<file path="config.mk">
export PLATFORM = asap7
export DESIGN_NAME = cam_capture
export DESIGN_NICKNAME = d
export VERILOG_FILES = /design/src/rtl/cam_pkg.sv /design/src/rtl/cam_sync.sv /design/src/rtl/cam_capture.sv
export SDC_FILE = /design/constraint.sdc
export NUM_CORES = 1
export LEC_CHECK = 0
export ABC_CLOCK_PERIOD_IN_PS = 830
export BUFFER_PORTS_ARGS = -buffer_cell BUFx2_ASAP7_75t_R
export CAP_MARGIN = 10
export CORE_MARGIN = 1
export CORE_UTILIZATION = 35
export CORNER = WC
export DETAILED_ROUTE_END_ITERATION = 12
export PLACE_DENSITY = 0.67
export SLEW_MARGIN = 20
export SYNTH_ARGS = -nofsm -noshare
export SYNTH_HDL_FRONTEND = slang
export SYNTH_SLANG_ARGS = --single-unit
</file>
<file path="constraint.sdc">
# times in ps, capacitances in fF
create_clock -name clk -period 830 [get_ports clk]
set_input_delay 124.5 -clock clk [delete_from_list [all_inputs] [get_ports clk]]
set_output_delay 124.5 -clock clk [all_outputs]
set_load 1 [all_outputs]
</file>
<file path="src/rtl/cam_pkg.sv">
// Shared constants and capture FSM state type for the camera frame-buffer path.
// FRAME_PIXELS is also used by the frame RAM and the read-side display block.
package cam_pkg;

    localparam int unsigned CAM_AW       = 17;
    localparam int unsigned CAM_DW       = 16;
    localparam int unsigned CAM_IMG_W    = 160;
    localparam int unsigned CAM_IMG_H    = 120;
    localparam int unsigned FRAME_PIXELS = CAM_IMG_W * CAM_IMG_H;

    typedef enum logic [1:0] {
        WAIT_FRAME = 2'd0,
        BYTE_HI    = 2'd1,
        BYTE_LO    = 2'd2
    } cap_state_t;

endpackage

</file>
<file path="src/rtl/cam_sync.sv">
// Two-flop synchroniser for a bus of asynchronous signals, with toggle detect on the low EDGE_W bits.
// Every bit passes through the same stage count, so data stays aligned with its strobe.
module cam_sync #(
    parameter int unsigned W      = 11,
    parameter int unsigned EDGE_W = 3
) (
    input  logic              clk,
    input  logic              rst,
    input  logic [W-1:0]      i_d,
    output logic [W-1:0]      o_sync,
    output logic [EDGE_W-1:0] o_edge
);

    logic [W-1:0]      r_s1;
    logic [W-1:0]      r_s2;
    logic [EDGE_W-1:0] r_s3;

    always_ff @(posedge clk or posedge rst) begin
        if (rst) begin
            r_s1 <= '0;
            r_s2 <= '0;
            r_s3 <= '0;
        end else begin
            r_s1 <= i_d;
            r_s2 <= r_s1;
            r_s3 <= r_s2[EDGE_W-1:0];
        end
    end

    // Combine with o_sync to recover direction: rise = edge & sync, fall = edge & ~sync.
    assign o_sync = r_s2;
    assign o_edge = r_s2[EDGE_W-1:0] ^ r_s3;

endmodule

</file>
<file path="src/rtl/cam_capture.sv">
// OV7670-style capture: samples the camera bus in the clk domain, packs byte pairs into RGB565
// and drives the frame RAM write port with one linear address per pixel.
module cam_capture
    import cam_pkg::*;
#(
    parameter int unsigned AW    = CAM_AW,
    parameter int unsigned DW    = CAM_DW,
    parameter int unsigned IMG_W = CAM_IMG_W,
    parameter int unsigned IMG_H = CAM_IMG_H
) (
    input  logic          clk,
    input  logic          rst,
    input  logic          cam_pclk,
    input  logic          cam_href,
    input  logic          cam_vsync,
    input  logic [7:0]    cam_data,
    output logic [AW-1:0] addr_in,
    output logic [DW-1:0] data_in,
    output logic          regwrite,
    output logic          frame_done,
    output logic          overflow
);

    localparam logic [AW-1:0] LIMIT = AW'(IMG_W * IMG_H);

    logic [10:0] w_bus_in;
    logic [10:0] w_sync;
    logic [2:0]  w_edge;
    logic        w_pclk_rise;
    logic        w_href;
    logic        w_href_fall;
    logic        w_vs_rise;
    logic        w_vs_fall;
    logic [7:0]  w_byte;

    assign w_bus_in = {cam_data, cam_vsync, cam_href, cam_pclk};

    cam_sync #(
        .W      (11),
        .EDGE_W (3)
    ) u_sync (
        .clk    (clk),
        .rst    (rst),
        .i_d    (w_bus_in),
        .o_sync (w_sync),
        .o_edge (w_edge)
    );

    assign w_pclk_rise = w_edge[0] &  w_sync[0];
    assign w_href      = w_sync[1];
    assign w_href_fall = w_edge[1] & ~w_sync[1];
    assign w_vs_rise   = w_edge[2] &  w_sync[2];
    assign w_vs_fall   = w_edge[2] & ~w_sync[2];
    assign w_byte      = w_sync[10:3];

    cap_state_t    r_state;
    logic [AW-1:0] r_addr;
    logic [DW-1:0] r_data;
    logic [7:0]    r_pix_hi;
    logic          r_regwrite;
    logic          r_frame_done;
    logic          r_overflow;

    always_ff @(posedge clk or posedge rst) begin
        if (rst) begin
            r_state      <= WAIT_FRAME;
            r_addr       <= '0;
            r_data       <= '0;
            r_pix_hi     <= '0;
            r_regwrite   <= 1'b0;
            r_frame_done <= 1'b0;
            r_overflow   <= 1'b0;
        end else begin
            r_regwrite   <= 1'b0;
            r_frame_done <= 1'b0;
            // Address advances the cycle after each write, so the write cycle shows the used address.
            if (r_regwrite)
                r_addr <= r_addr + AW'(1);

            if (r_state != WAIT_FRAME && w_vs_rise) begin
                r_state      <= WAIT_FRAME;
                r_frame_done <= 1'b1;
            end else begin
                case (r_state)
                    WAIT_FRAME: begin
                        if (w_vs_fall) begin
                            r_state    <= BYTE_HI;
                            r_addr     <= '0;
                            r_overflow <= 1'b0;
                        end
                    end
                    BYTE_HI: begin
                        if (w_pclk_rise && w_href) begin
                            r_pix_hi <= w_byte;
                            r_state  <= BYTE_LO;
                        end
                    end
                    BYTE_LO: begin
                        if (w_href_fall || (w_pclk_rise && !w_href)) begin
                            r_state <= BYTE_HI;
                        end else if (w_pclk_rise) begin
                            r_state <= BYTE_HI;
                            if (r_addr == LIMIT) begin
                                r_overflow <= 1'b1;
                            end else begin
                                r_data     <= DW'({r_pix_hi, w_byte});
                                r_regwrite <= 1'b1;
                            end
                        end
                    end
                    default: r_state <= WAIT_FRAME;
                endcase
            end
        end
    end

    assign addr_in    = r_addr;
    assign data_in    = r_data;
    assign regwrite   = r_regwrite;
    assign frame_done = r_frame_done;
    assign overflow   = r_overflow;

endmodule
</file>
<file path="asap7_excerpts/config.mk">
# Excerpt of asap7/config.mk
# A value set with ?= is a default, which the design's own settings replace.
export DONT_USE_CELLS          = *x1p*_ASAP7* *xp*_ASAP7*
export DONT_USE_CELLS          += SDF* ICG*
export MIN_ROUTING_LAYER       ?= M2
export MIN_CLK_ROUTING_LAYER   ?= M4
export MAX_ROUTING_LAYER       ?= M7
</file>
<file path="asap7_excerpts/tech.lef">
# Excerpt of asap7/lef/asap7_tech_1x_201209.lef
LAYER M1
  TYPE ROUTING ;
  DIRECTION VERTICAL ;
  PITCH 0.036 ;
  WIDTH 0.018 ;
END M1
LAYER M2
  TYPE ROUTING ;
  DIRECTION HORIZONTAL ;
  WIDTH 0.018 ;
  PITCH 0.045 0.036 ;
END M2
LAYER M3
  TYPE ROUTING ;
  DIRECTION VERTICAL ;
  PITCH 0.036 ;
  WIDTH 0.018 ;
END M3
LAYER M4
  TYPE ROUTING ;
  DIRECTION HORIZONTAL ;
  PITCH 0.048 ;
  WIDTH 0.024 ;
END M4
LAYER M5
  TYPE ROUTING ;
  DIRECTION VERTICAL ;
  PITCH 0.048 ;
  WIDTH 0.024 ;
END M5
LAYER M6
  TYPE ROUTING ;
  DIRECTION HORIZONTAL ;
  PITCH 0.064 ;
  WIDTH 0.032 ;
END M6
LAYER M7
  TYPE ROUTING ;
  DIRECTION VERTICAL ;
  PITCH 0.064 ;
  WIDTH 0.032 ;
  TYPE ROUTING ;
  DIRECTION VERTICAL ;
END M7
# Excerpt of asap7/lef/asap7sc7p5t_28_R_1x_220121a.lef
SITE asap7sc7p5t
  CLASS CORE ;
  SIZE 0.054 BY 0.270 ;
END asap7sc7p5t
</file>
<file path="asap7_excerpts/setRC.tcl">
# Excerpt of asap7/setRC.tcl
# Resistance in kohm and capacitance in fF, per um of wire. Final timing uses extracted values instead.
set_layer_rc -layer M2 -resistance 4.62311E-02 -capacitance 1.84542E-01
set_layer_rc -layer M3 -resistance 3.63251E-02 -capacitance 1.53955E-01
set_layer_rc -layer M4 -resistance 2.03083E-02 -capacitance 1.89434E-01
set_layer_rc -layer M5 -resistance 1.93005E-02 -capacitance 1.71593E-01
set_layer_rc -layer M6 -resistance 1.18619E-02 -capacitance 1.76146E-01
set_layer_rc -layer M7 -resistance 1.25311E-02 -capacitance 1.47030E-01
set_wire_rc -signal -resistance 3.23151E-02 -capacitance 1.73323E-01
set_wire_rc -clock -resistance 5.13971E-02 -capacitance 1.44549E-01
</file>
<file path="asap7_excerpts/cells.lib">
/* Parts of the Liberty data used for synthesis and timing (excerpt, values as in the source). It
   holds, for a selection of cell families, the type with the most instances after synthesis of run
   1. Some cells of the worst setup path after synthesis of run 1 are included. Some of that path's
   arcs have their delay table, with only the index points near the path's slews and loads. Where
   several tables fit an arc's edges, the slowest sets its delay; tables that set no delay on this
   path are left out. Further tables are examples, with their first few index points only. All files
   have the units and conditions of the first. Other cells, attributes and tables are omitted. */
/* asap7/lib/NLDM/asap7sc7p5t_INVBUF_RVT_SS_nldm_220122.lib.gz */
library (asap7sc7p5t_INVBUF_RVT_SS_nldm_211120) {
  delay_model : table_lookup;
  capacitive_load_unit (1,ff);
  leakage_power_unit : "1pW";
  time_unit : "1ps";
  voltage_unit : "1V";
  nom_temperature : 100;
  nom_voltage : 0.63;
  operating_conditions (PVT_0P63V_100C) {
    process : 1;
    temperature : 100;
    voltage : 0.63;
  }
  lu_table_template (delay_template_7x7_x1) {
    variable_1 : input_net_transition;
    variable_2 : total_output_net_capacitance;
  }
  power_lut_template (power_template_7x7_x1) {
    variable_1 : input_transition_time;
    variable_2 : total_output_net_capacitance;
  }
  cell (BUFx6f_ASAP7_75t_R) {
    area : 0.1458;
    pin (Y) {
      direction : output;
      function : "A";
      timing () {
        related_pin : "A";
        timing_sense : positive_unate;
        timing_type : combinational;
        cell_fall (delay_template_7x7_x1) {
          index_1 ("20, 40");
          index_2 ("2.88, 5.76");
          values ( \
            "28.8082, 32.1925", \
            "35.6888, 39.0962" \
          );
        }
      }
    }
    pin (A) {
      direction : input;
      capacitance : 1.11924;
      rise_capacitance : 1.11924;
      fall_capacitance : 1.11802;
    }
  }
  cell (INVx1_ASAP7_75t_R) {
    area : 0.04374;
    leakage_power () {
      value : 707.158;
    }
    pin (Y) {
      direction : output;
      function : "!A";
      internal_power () {
        related_pin : "A";
        rise_power (power_template_7x7_x1) {
          index_1 ("5, 10");
          index_2 ("0.72, 1.44, 2.88");
          values ( \
            "0.0958784, 0.0973585, 0.0984107", \
            "0.0931376, 0.0952473, 0.0964876" \
          );
        }
      }
    }
    pin (A) {
      direction : input;
      capacitance : 0.578766;
      rise_capacitance : 0.578766;
      fall_capacitance : 0.578112;
    }
  }
}
/* asap7/lib/NLDM/asap7sc7p5t_OA_RVT_SS_nldm_211120.lib.gz */
library (asap7sc7p5t_OA_RVT_SS_nldm_211120) {
  lu_table_template (delay_template_7x7_x1) {
    variable_1 : input_net_transition;
    variable_2 : total_output_net_capacitance;
  }
  cell (OA211x2_ASAP7_75t_R) {
    area : 0.11664;
    pin (Y) {
      direction : output;
      function : "(A1 * B * C) + (A2 * B * C)";
      timing () {
        related_pin : "B";
        timing_sense : positive_unate;
        timing_type : combinational;
        when : "(A1 * !A2 * C)";
        cell_rise (delay_template_7x7_x1) {
          index_1 ("20, 40");
          index_2 ("1.44, 2.88");
          values ( \
            "42.9015, 49.4173", \
            "48.0849, 54.5806" \
          );
        }
      }
    }
    pin (A1) {
      direction : input;
      capacitance : 0.452518;
      rise_capacitance : 0.450054;
      fall_capacitance : 0.452518;
    }
    pin (A2) {
      direction : input;
      capacitance : 0.481403;
      rise_capacitance : 0.481403;
      fall_capacitance : 0.480953;
    }
    pin (B) {
      direction : input;
      capacitance : 0.364942;
      rise_capacitance : 0.364942;
      fall_capacitance : 0.359935;
    }
    pin (C) {
      direction : input;
      capacitance : 0.375156;
      rise_capacitance : 0.375156;
      fall_capacitance : 0.368269;
    }
  }
  cell (OA21x2_ASAP7_75t_R) {
    area : 0.10206;
    leakage_power () {
      value : 2495.68;
    }
    pin (Y) {
      direction : output;
      function : "(A1 * B) + (A2 * B)";
    }
    pin (A1) {
      direction : input;
      capacitance : 0.513005;
      rise_capacitance : 0.508331;
      fall_capacitance : 0.513005;
    }
    pin (A2) {
      direction : input;
      capacitance : 0.542924;
      rise_capacitance : 0.542924;
      fall_capacitance : 0.542145;
    }
    pin (B) {
      direction : input;
      capacitance : 0.531608;
      rise_capacitance : 0.531608;
      fall_capacitance : 0.525547;
    }
  }
  cell (OAI21x1_ASAP7_75t_R) {
    area : 0.11664;
    pin (Y) {
      direction : output;
      function : "(!A1 * !A2) + (!B)";
      timing () {
        related_pin : "A2";
        timing_sense : negative_unate;
        timing_type : combinational;
        cell_rise (delay_template_7x7_x1) {
          index_1 ("20, 40, 80, 160");
          index_2 ("0.72, 1.44");
          values ( \
            "18.913, 23.5581", \
            "23.016, 28.2691", \
            "28.5238, 35.1494", \
            "35.9965, 44.2445" \
          );
        }
      }
    }
    pin (A1) {
      direction : input;
      capacitance : 1.02824;
      rise_capacitance : 1.02824;
      fall_capacitance : 1.01848;
    }
    pin (A2) {
      direction : input;
      capacitance : 0.874367;
      rise_capacitance : 0.874367;
      fall_capacitance : 0.872499;
    }
    pin (B) {
      direction : input;
      capacitance : 1.16756;
      rise_capacitance : 1.16664;
      fall_capacitance : 1.16756;
    }
  }
}
/* asap7/lib/NLDM/asap7sc7p5t_SEQ_RVT_SS_nldm_220123.lib */
library (asap7sc7p5t_SEQ_RVT_SS_nldm_220123) {
  lu_table_template (delay_template_7x7) {
    variable_1 : input_net_transition;
    variable_2 : total_output_net_capacitance;
  }
  power_lut_template (passive_power_template_7x1) {
    variable_1 : input_transition_time;
  }
  cell (DFFASRHQNx1_ASAP7_75t_R) {
    area : 0.37908;
    leakage_power () {
      value : 4004.39;
    }
    pin (QN) {
      direction : output;
      function : "IQN";
      timing () {
        related_pin : "CLK";
        timing_sense : non_unate;
        timing_type : rising_edge;
        cell_fall (delay_template_7x7) {
          index_1 ("5, 10, 20");
          index_2 ("1.44, 2.88, 5.76");
          values ( \
            "89.6984, 103.894, 124.444", \
            "91.5516, 105.75, 126.286", \
            "95.2297, 109.433, 129.978" \
          );
        }
      }
    }
    pin (CLK) {
      direction : input;
      capacitance : 0.433982;
      rise_capacitance : 0.433982;
      fall_capacitance : 0.433396;
      internal_power () {
        when : "(!D * !RESETN * !SETN * !QN)";
        rise_power (passive_power_template_7x1) {
          index_1 ("5, 10");
          values ( \
            "0.212268, 0.210696" \
          );
        }
      }
    }
    pin (D) {
      direction : input;
      capacitance : 0.527811;
      rise_capacitance : 0.527811;
      fall_capacitance : 0.521693;
    }
    pin (RESETN) {
      direction : input;
      capacitance : 0.704025;
      rise_capacitance : 0.704025;
      fall_capacitance : 0.701066;
    }
    pin (SETN) {
      direction : input;
      capacitance : 1.02641;
      rise_capacitance : 1.02641;
      fall_capacitance : 1.0259;
    }
    ff (IQN,IQNN) {
      clear : "!SETN";
      clocked_on : "CLK";
      next_state : "!D";
      preset : "!RESETN";
    }
  }
}
/* asap7/lib/NLDM/asap7sc7p5t_SIMPLE_RVT_SS_nldm_211120.lib.gz */
library (asap7sc7p5t_SIMPLE_RVT_SS_nldm_211120) {
  lu_table_template (delay_template_7x7_x1) {
    variable_1 : input_net_transition;
    variable_2 : total_output_net_capacitance;
  }
  cell (NAND2x1_ASAP7_75t_R) {
    area : 0.08748;
    leakage_power () {
      value : 1019.9;
    }
    pin (Y) {
      direction : output;
      function : "(!A) + (!B)";
    }
    pin (A) {
      direction : input;
      capacitance : 0.924899;
      rise_capacitance : 0.924899;
      fall_capacitance : 0.89242;
    }
    pin (B) {
      direction : input;
      capacitance : 0.924444;
      rise_capacitance : 0.924352;
      fall_capacitance : 0.924444;
    }
  }
  cell (OR4x1_ASAP7_75t_R) {
    area : 0.10206;
    pin (Y) {
      direction : output;
      function : "(A) + (B) + (C) + (D)";
      timing () {
        related_pin : "D";
        timing_sense : positive_unate;
        timing_type : combinational;
        cell_fall (delay_template_7x7_x1) {
          index_1 ("5, 10, 20, 40");
          index_2 ("2.88, 5.76");
          values ( \
            "73.3117, 90.016", \
            "74.318, 91.0416", \
            "76.118, 92.8381", \
            "79.3043, 96.0238" \
          );
        }
      }
    }
    pin (A) {
      direction : input;
      capacitance : 0.553988;
      rise_capacitance : 0.553988;
      fall_capacitance : 0.55117;
    }
    pin (B) {
      direction : input;
      capacitance : 0.50988;
      rise_capacitance : 0.503481;
      fall_capacitance : 0.50988;
    }
    pin (C) {
      direction : input;
      capacitance : 0.505853;
      rise_capacitance : 0.497947;
      fall_capacitance : 0.505853;
    }
    pin (D) {
      direction : input;
      capacitance : 0.524946;
      rise_capacitance : 0.515291;
      fall_capacitance : 0.524946;
    }
  }
  cell (OR5x2_ASAP7_75t_R) {
    area : 0.13122;
    pin (Y) {
      direction : output;
      function : "(A) + (B) + (C) + (D) + (E)";
      timing () {
        related_pin : "D";
        timing_sense : positive_unate;
        timing_type : combinational;
        cell_fall (delay_template_7x7_x1) {
          index_1 ("40, 80");
          index_2 ("2.88, 5.76");
          values ( \
            "100.117, 112.712", \
            "105.874, 118.489" \
          );
        }
      }
    }
    pin (A) {
      direction : input;
      capacitance : 0.482378;
      rise_capacitance : 0.482378;
      fall_capacitance : 0.475361;
    }
    pin (B) {
      direction : input;
      capacitance : 0.432073;
      rise_capacitance : 0.428502;
      fall_capacitance : 0.432073;
    }
    pin (C) {
      direction : input;
      capacitance : 0.430421;
      rise_capacitance : 0.424835;
      fall_capacitance : 0.430421;
    }
    pin (D) {
      direction : input;
      capacitance : 0.432765;
      rise_capacitance : 0.425255;
      fall_capacitance : 0.432765;
    }
    pin (E) {
      direction : input;
      capacitance : 0.470521;
      rise_capacitance : 0.460639;
      fall_capacitance : 0.470521;
    }
  }
}
</file>
## Cells and area after synthesis of run 1, for the excerpt's cell types

Instances and area:

| library cell | number | total area (µm²) |
|---|---|---|
| DFFASRHQNx1 | 71 | 26.915 |
| INVx1 | 63 | 2.756 |
| OA21x2 | 24 | 2.449 |
| NAND2x1 | 20 | 1.750 |
| OAI21x1 | 5 | 0.583 |
| OR4x1 | 4 | 0.408 |
| BUFx6f | 2 | 0.292 |
| OR5x2 | 1 | 0.131 |
| OA211x2 | 1 | 0.117 |
| types not in the excerpt (21) | 78 | 7.640 |
| total | 269 | 43.040 |

## Slew, load and delay along the worst setup path after synthesis of run 1

No wires, ideal clock.

| start of the path | value |
|---|---|
| path type | register to register |
| launch clock arrival | 0.0 ps |

Arc by arc:

| library cell | timing arc | edges | input transition (ps) | load capacitance (fF) | cell delay (ps) | arrival at the output (ps) |
|---|---|---|---|---|---|---|
| DFFASRHQNx1 | CLK to QN | rise to fall | 0.0 | 2.87 | 101.9 | 101.9 |
| OR5x2 | D to Y | fall to fall | 60.0 | 3.17 | 104.2 | 206.2 |
| OR4x1 | C to Y | fall to fall | 42.9 | 1.12 | 66.1 | 272.3 |
| BUFx6f | A to Y | fall to fall | 27.4 | 4.93 | 33.8 | 306.1 |
| OR4x1 | D to Y | fall to fall | 15.9 | 3.13 | 76.8 | 382.9 |
| OAI21x1 | A2 to Y | fall to rise | 47.2 | 0.36 | 21.3 | 404.2 |
| OA211x2 | B to Y | rise to rise | 32.0 | 1.12 | 44.6 | 448.8 |
| BUFx6f | A to Y | rise to rise | 20.4 | 0.53 | 23.1 | 471.9 |

| at the end point | value |
|---|---|
| data arrival time | 471.9 ps |
| data required time | 797.6 ps |
| path slack | 325.7 ps |

==> metrics.txt, run 1 <==
status=completed; Fill cells=between 500 and 600; reg2reg setup slack=around 270 ps; initial core utilization=a little over a third; cts bufs inserted=9; Peak Freq=between 1500 and 2000 MHz; Die Y=roughly 13 um; peak supply drop=around 0.0012 V; register area share after synthesis=~63%; Via Count=roughly 2,600; TritonCTS clock tree=built; Hold Crit Depth=1; crit share post-route=67.1%; Post-synth ARST share=100%; critical path cell sequence=AND4x2 > AND5x1 > AO21x1 > NOR2x1 > BUFx3 > AOI21x1; Layout Skew=about 6 ps; CP Data Arrival Time=between 600 and 700 ps; Final ANT Viol Nets=0; layout cell share with drive strength beyond 1=between 20% and 30%; synth cell count leaders=71 x DFFASRHQNx1, 63 x INVx1, 24 x OA21x2, 20 x NAND2x1, 15 x AOI21x1; Synth top area share=62.5%; Detailed Place HPWL=487 um; clock net sink count=71; CP top delay family=simple AND/OR/NAND/NOR gates; max-slew headroom at the worst pin=a little over a quarter; Residual DRC=0; die area=between 150 and 200 um2; worst skew pair latency=approximately 90 ps; hold path endpoint=u_sync.r_s1[6]; IO Count=between 40 and 50; cts hold-fix bufs=0; slowest stage cell, crit path=DFFASRHQNx1; post-cts resize count=0; sw frac=30.2%; n_diodes=0; RSZ-0062 raised after global routing=false; ys flop type=DFFASRHQNx1; initial drt markers=78; postcts setup bufs=0; worst r2r src=addr_in[7]; post-synth cell types=30; Hold Path Class=in2reg; count leader, synth=DFFASRHQNx1; final wirelength=between 600 and 700 um; FP Rows=40; CTS root buf=BUFx4; clock slew at reported path FFs=34 ps; clock power share=between 30 and 40%; Place WS=roughly 280 ps; first-pass GRT wire length=1140 um; max_cap viols=0; clock tree buffer depth=2; GR Layer Usage M2=approximately an eighth; largest stage delay on the critical path=~120 ps; crit path buf inv count=1; hold path startpoint=cam_data[3]; Final Hold Fails=0; fin crit period=approximately 560 ps; M3 Use GR=a little under a tenth; r2r worst-path depth=6; Mapped Area=around 43 um2; kind of critical path=reg2reg; Critical Path RT=a little under 900 ps; PnR worst setup slack=about 270 ps; GRT busiest layer=M2; Setup TNS=0 ps; Die Wd=approximately 13 um; sequential share of power=between 40% and 50%; global route overflow=0; Sw Pwr=between 0.05 and 0.06 mW; Cells after DPL=458; Worst Setup End Kind=register; Syn Area/Cell=between 0.15 and 0.2 um2; vias in the first global route=~2,500; CP max FO=18; Final Max Slew Viols=0; Synth warnings=1; pin count of the biggest net entering global routing=50; power per cell area=around 3200 nW/um2; Leak=a little over 500 nW; Yosys reg bits=71; Internal=approximately 0.12 mW; Syn Inst Count=269; Vias per Instance=5.52; Total Routing Usage GR=a little over 5%; Pre-Repair DR Iteration Count=4; fin nets=between 400 and 500; Post-Layout Cell Count=~470; Worst-Margin Slew=approximately 240 ps; dominant cells by area after synthesis=DFFASRHQNx1 63%, INVx1 6.4%, OA21x2 5.7%; synth-to-layout area growth=22.8%; WL/cell=around 1.4 um; global routing usage on M4=between 2 and 2.5%; combinational power share=20.9%; core area=approximately 120 um2; IO Port Bufs=48; FF-to-FF End=data_in[14]; Routability Congestion=around 0.56; H-tree Lvls=3; CP Launch Type=register; Setup-failing EPs final=0; top cell type by total area after synthesis=DFFASRHQNx1
==> through the flow <==
stage                     power, mW  util [%]  hold WS, ps  instance area (um2)
after floorplan               0.112         -         67.2                 46.1
after global placement        0.120      42.8         67.2                 51.0
after detailed placement      0.120      43.0         67.9                 51.2
after CTS                     0.173      44.4         25.6                 52.9
after global routing          0.178      44.4         20.8                 52.9
final                         0.171      44.4         30.4                 52.9
==> worst max path at each step <==
stage,cells past startpoint,start,slack (ps),to
2_1_floorplan,7,addr_in[2],326,addr_in[15]
3_5_place_dp,6,addr_in[7],280,data_in[13]
4_1_cts,6,addr_in[7],274,data_in[13]
6_report,6,addr_in[7],273,data_in[14]
3_3_place_gp,5,addr_in[7],244,data_in[6]
5_1_grt,6,addr_in[7],251,data_in[14]
==> cell families after synthesis <==
group | after synthesis | share of synthesized area, %
DFF | 71 | 62.5
AOI/OAI and AO/OA | 51 | 12.8
xor gates and xnor gates | 3 | 1.12
other | 1 | 0.102
and+or+nand+nor | 67 | 14.4
buffers and inverters | 76 | 9.04
==> sequential cells by signal, summed over array words and instances, names as in the netlist <==
signal         cells
r_state            2
r_pix_hi           8
overflow           1
data_in           16
regwrite           1
u_sync.o_sync     11
u_sync.r_s1       11
frame_done         1
addr_in           17
u_sync.r_s3        3
==> area by class of cell <==
cell class	count	area, um2	share of cell area [%]
inverters	64	2.84	5.38
well taps	80	2.33	4.41
multi-input cells	121	12.2	23.1
tie cells	71	3.11	5.87
clock buffers	12	1.37	2.59
repair buffers	51	3.78	7.14
flip-flops and latches	71	26.9	50.9
clock inverters	4	0.335	0.634
==> power by group through the flow <==
stage	Sequential [mW]	Clock (mW)	Combinational [mW]
final	0.0828	0.0525	0.0358
after global routing	0.0836	0.0562	0.0385
after floorplan	0.0834	0	0.0282
after CTS	0.0828	0.0539	0.0362
after global placement	0.0845	0	0.0356
after detailed placement	0.0845	0	0.0359
==> placed cells by master, fill, tap and decap left out, drive strengths merged, types with 4 or more instances in the layout <==
cell / synthesis / routed
OA21: 24 / 24
AO21: 4 / 4
AND2: 4 / 4
OR3: 10 / 10
AOI21: 15 / 15
BUF: 12 / 63
OR4: 4 / 4
INV: 64 / 68
NAND2: 20 / 20
OAI21: 5 / 5
DFFASRHQN: 71 / 71
AND3: 14 / 14
TIEHI: 1 / 71
OR2: 4 / 4
==> metal layers <==
layer,share of wire [%],wire [um],vias up
M1,-,-,1010
M2,40,271,1447
M3,46,315,122
M4,8.2,56,36
M5,5.2,35,0
M6,0,0,0
M7,0,0,-
No activity file was read; power rests on OpenSTA's default activity.
==> run 2: changes to the inputs <==
--- a/config.mk
+++ b/config.mk
@@ -5,7 +5,8 @@
 export SDC_FILE = /design/constraint.sdc
 export NUM_CORES = 1
 export LEC_CHECK = 0
-export ABC_CLOCK_PERIOD_IN_PS = 830
+export ABC_AREA = 1
+export ABC_CLOCK_PERIOD_IN_PS = 540
 export BUFFER_PORTS_ARGS = -buffer_cell BUFx2_ASAP7_75t_R
 export CAP_MARGIN = 10
 export CORE_MARGIN = 1
==> constraint.sdc (replaced) <==
# times in ps, capacitances in fF
create_clock -name clk -period 540 [get_ports clk]
set_input_delay 81 -clock clk [delete_from_list [all_inputs] [get_ports clk]]
set_output_delay 81 -clock clk [all_outputs]
set_load 1 [all_outputs]
==> metrics.txt, run 2 <==
worst skew pair latency=roughly 93 ps; layout cell share with drive strength beyond 1=24.9%; WL/cell=between 1 and 1.5 um; synth-to-layout area growth=23.7%; max_cap viols=0; Die Wd=between 10 and 15 um; Residual DRC=0; max-slew headroom at the worst pin=46.3%; Yosys reg bits=71; power per cell area=4570 nW/um2; Critical path origin=addr_in[8]; Worst-Margin Slew=172 ps; H-tree Lvls=3; most frequent cells in the layout=71 x DFFASRHQNx1, 71 x TIEHIx1, 61 x INVx1; Syn Inst Count=slightly above 300; CP max FO=10; Mapped Area=around 48 um2; worst r2r src=addr_in[8]; kind of critical path=reg2reg; postcts setup bufs=0; Post-synth ARST share=100%; Fill cells=roughly 650; Worst Setup End Kind=register; Critical Path RT=~600 ps; CP endpoint=data_in[11]; TritonCTS clock tree=built; Synth top area share=56.4%; pin count of the biggest net entering global routing=37; slowest stage cell, crit path=DFFASRHQNx1; largest stage delay on the critical path=131 ps; status=completed; Setup TNS=0 ps; CP Data Arrival Time=a little under 500 ps; global route overflow=0; Peak Freq=about 2400 MHz; Post-Layout Cell Count=between 500 and 600; Leak=569 nW; Setup-failing EPs final=0; CP Launch Type=register; first-pass GRT wire length=1350 um; crit path buf inv count=2; IO Port Bufs=48; Final Max Slew Viols=0; FF-to-FF End=data_in[11]; Syn Area/Cell=roughly 0.16 um2; M2 wire length=293 um; fin nets=between 400 and 500; RSZ-0062 raised after global routing=false; cts bufs inserted=9; r2r worst-path depth=7; Vias per Instance=between 5 and 6; Via Count=~3,000; Routability Congestion=between 0.5 and 0.6; n_diodes=0; IO Count=just under 50; Total Routing Usage GR=5.56%; crit share post-route=78.3%; initial core utilization=a little over a third; top cell type by total area after synthesis=DFFASRHQNx1; clock slew at reported path FFs=between 30 and 40 ps; ys flop type=DFFASRHQNx1; fin crit period=about 420 ps; post-cts resize count=0; reg2reg setup slack=117 ps; CP Depth=7; Hold Path Class=in2reg; post-synth cell types=26; Final ANT Viol Nets=0; routed wl M4=around 62 um; critical path cell sequence=NOR2x2 > AND3x4 > INVx2 > OAI21x1 > BUFx6f > OAI21x1 > OAI21x1; FP Rows=42; Pre-Repair DR Iteration Count=3; CTS root buf=BUFx4; total power=0.270 mW; final wirelength=roughly 790 um; synth cell count leaders=71 x DFFASRHQNx1, 62 x INVx1, 46 x OAI21x1, 26 x NOR2x1, 23 x NAND2x1; core area=about 130 um2; clock net sink count=71; max FFs per register=17; Die Y=~14 um; CP top delay family=flip-flops; peak supply drop=roughly 0.0017 V; initial drt markers=66; cts hold-fix bufs=11; M3 wire len=roughly 400 um; register area share after synthesis=between 50 and 60%; Cells after DPL=around 500; clock tree buffer depth=2; count leader, synth=DFFASRHQNx1; die area=roughly 190 um2; highest metal used=M5; Detailed Place HPWL=~600 um; Final Hold Fails=0; Synth warnings=1; vias in the first global route=approximately 3,000; dominant cells by area after synthesis=DFFASRHQNx1 56%, OAI21x1 11%, INVx1 5.7%; Layout Skew=between 6 and 7 ps; most used cell, CP=OAI21x1
run 2: per-stage QoR:
stage          cell area, um2  hold slack (ps)  utilization (%)  setup slack (ps)
6_report                 59.1             9.84             44.9               117
5_1_grt                  59.1             1.45             44.9               103
4_1_cts                  59.0             5.69             44.8               117
3_5_place_dp             56.2             68.2             42.7               122
3_3_place_gp             56.2             67.3             42.7               129
2_1_floorplan            50.8             62.1                -               134
run 2: final cells by class:
class | instances | area [um2] | share of cell area (%)
clock buffer | 11 | 1.30 | 2.20
clock inverter | 5 | 0.671 | 1.14
inverter | 69 | 3.18 | 5.38
multi-input combinational | 157 | 16.8 | 28.4
sequential | 71 | 26.9 | 45.6
tap | 84 | 2.45 | 4.15
tie | 71 | 3.11 | 5.26
timing repair buffer | 62 | 4.67 | 7.90
run 2: kinds of logic after synthesis:
family | Yosys count | share of synthesized area [%]
AO/OA/AOI/OAI | 70 | 16.5
buffers and inverters | 75 | 8.40
other | 1 | 0.0916
flip-flops | 71 | 56.4
AND/OR/NAND/NOR | 87 | 18.7
run 2: power breakdown:
part / switching, mW / internal, mW
registers: 0.00964 / 0.110
logic: 0.0396 / 0.0264
clock network: 0.0455 / 0.0386
total: 0.0947 / 0.174
run 2: how the worst min path moves through the flow:
stage	start	end	slack (ps)	depth (start not counted)
floorplan	cam_pclk	u_sync.r_s1[0]	62	0
global route	cam_vsync	u_sync.r_s1[2]	1	2
CTS	cam_data[1]	u_sync.r_s1[4]	6	2
global placement	u_sync.r_s1[3]	u_sync.o_sync[3]	67	1
finish	cam_vsync	u_sync.r_s1[2]	10	2
detailed placement	u_sync.r_s1[6]	u_sync.o_sync[6]	68	1
run 2: routing by layer:
metal,vias up,global-route usage [%]
M6,0,0
M4,34,2.97
M3,126,11.6
M7,-,0
M1,1136,-
M5,0,1.65
M2,1664,11.0
==> run 3: changes to the inputs <==
--- a/config.mk
+++ b/config.mk
@@ -6,7 +6,7 @@
 export NUM_CORES = 1
 export LEC_CHECK = 0
 export ABC_AREA = 1
-export ABC_CLOCK_PERIOD_IN_PS = 540
+export ABC_CLOCK_PERIOD_IN_PS = 395
 export BUFFER_PORTS_ARGS = -buffer_cell BUFx2_ASAP7_75t_R
 export CAP_MARGIN = 10
 export CORE_MARGIN = 1
==> constraint.sdc (replaced) <==
# times in ps, capacitances in fF
create_clock -name clk -period 395 [get_ports clk]
set_input_delay 59.25 -clock clk [delete_from_list [all_inputs] [get_ports clk]]
set_output_delay 59.25 -clock clk [all_outputs]
set_load 1 [all_outputs]
==> metrics.txt, run 3 (same netlist as run 2, synthesis figures left out) <==
status=completed; largest stage delay on the critical path=between 100 and 150 ps; Layout Skew=6.26 ps; clock net sink count=slightly above 70; initial drt markers=~100; Total Routing Usage GR=5.56%; CP Launch Type=register; Final ANT Viol Nets=0; worst skew pair latency=93 ps; Die Y=13.7 um; commonest non-fill, non-tap cell in the layout=BUFx2; max-slew headroom at the worst pin=45.8%; critical path cell sequence=BUFx3 > NOR2x2 > NAND3x1 > NOR2x1 > NAND2x2 > NAND2x1 > AND3x1; sw frac=35.7%; max FFs per register=17; CP top delay family=simple AND/OR/NAND/NOR gates; power per cell area=between 5000 and 6000 nW/um2; pin count of the biggest net entering global routing=36; total power=roughly 0.36 mW; final wirelength=798 um; initial core utilization=between 30% and 40%; Setup-failing EPs final=0; RSZ-0062 raised after global routing=false; kind of critical path=reg2reg; Worst Setup End Kind=register; Setup TNS=0 ps; synth-to-layout area growth=27.5%; clock tree buffer depth=2; layout cell share with drive strength beyond 1=between 20% and 30%; CP Data Arrival Time=between 400 and 500 ps; slowest stage cell, crit path=DFFASRHQNx1; crit path buf inv count=1; core area=about 130 um2; Die Wd=13.7 um; Critical path origin=addr_in[0]; max_cap viols=0; Final Max Slew Viols=0; Pre-Repair DR Iteration Count=2; peak supply drop=about 0.0025 V; clock power share=29.6%; IO Count=49; Peak Freq=2650 MHz; FF-to-FF End=addr_in[8]; Worst-Margin Slew=approximately 170 ps; FP Rows=42; Sw Pwr=between 0.1 and 0.15 mW; clock slew at reported path FFs=37 ps; n_diodes=0; Residual DRC=0; WL/cell=~1.4 um; vias in the first global route=approximately 2,800; CP max FO=6; fin nets=between 400 and 500; TritonCTS clock tree=built; Detailed Place HPWL=598 um; first-pass GRT wire length=around 1300 um; H-tree Lvls=3; global route overflow=0; reg2reg setup slack=between 15 and 20 ps; most frequent cells in the layout=85 x BUFx2, 71 x DFFASRHQNx1, 71 x TIEHIx1; Final Hold Fails=0; CTS root buf=BUFx4; worst r2r src=addr_in[0]; Via Count=about 3,000; Fill cells=689; IO Port Bufs=48; fin crit period=around 380 ps; crit share post-route=about 96%; r2r worst-path depth=7; cts bufs inserted=9; Routability Congestion=between 0.5 and 0.6; die area=approximately 190 um2; Vias per Instance=5.44; Critical Path RT=between 400 and 500 ps; CP Depth=7; Hold Path Class=in2async; Leak=approximately 610 nW; Internal=~0.23 mW; CP endpoint=addr_in[8]; sequential share of power=around 45%; combinational power share=approximately a quarter
-- run 3: cell count changes in the layout (fill, tap and decap cells not counted) --
cell / previous run / this run
BUFx3: 0 / 2
CKINVDCx5p33: 1 / 0
BUFx6f: 2 / 3
INVx3: 5 / 6
INVx1: 61 / 60
INVx2: 5 / 6
BUFx10: 1 / 0
BUFx2: 60 / 85
INVx6: 0 / 1
-- run 3: worst min path at each step --
stage	start	endpoint	slack, ps	cells past startpoint
2_1_floorplan	cam_pclk	u_sync.r_s1[0]	40	0
3_3_place_gp	cam_data[1]	u_sync.r_s1[4]	66	1
3_5_place_dp	cam_data[6]	u_sync.r_s1[9]	66	1
4_1_cts	rst	addr_in[13]	3	2
5_1_grt	rst	addr_in[13]	0.6	2
6_report	rst	addr_in[13]	2	2
-- run 3: cell type report --
class	instances	area [um2]	area share [%]
inverters	69	3.19	5.24
multi-input cells	157	16.8	27.6
clock inverters	6	0.539	0.886
flip-flops and latches	71	26.9	44.2
tie cells	71	3.11	5.10
repair buffers	90	6.81	11.2
well taps	84	2.45	4.02
clock buffers	10	1.09	1.80
-- run 3: timing repair --
item | in CTS | in global routing
endpoints found under the hold margin | 11 | 0
hold buffers | 22 | 0
resized for setup | 1 | 0
endpoints found under the setup margin | 1 | 16
setup buffers | 0 | 6
-- run 3: routing by layer --
metal | vias to the layer above | GRT usage [%] | wire (um)
M5 | 0 | 2.32 | 28
M6 | 0 | 0 | 0
M3 | 125 | 10.9 | 404
M2 | 1689 | 11.8 | 308
M4 | 28 | 2.37 | 57
M1 | 1192 | - | -
M7 | - | 0 | 0
-- run 3: power by group through the flow --
stage               Combinational, mW  Clock, mW  Sequential (mW)
global placement               0.0896          0            0.166
global route                    0.100      0.116            0.164
finish                         0.0941      0.108            0.163
floorplan                      0.0731          0            0.165
CTS                            0.0940      0.110            0.163
detailed placement             0.0910          0            0.167
-- run 3: per-stage QoR --
stage | cell area [um2] | worst slack (ps) | hold WS [ps] | utilization, % | cells
finish | 60.9 | 17.3 | 2.12 | 46.2 | 558
global route | 60.9 | 2.96 | 0.577 | 46.2 | 558
CTS | 60.4 | 9.34 | 2.67 | 45.9 | 552
detailed placement | 57.2 | 16.6 | 66.1 | 43.4 | 514
global placement | 57.2 | 22.9 | 65.9 | 43.4 | 514
floorplan | 50.8 | 5.74 | 40.4 | - | 374
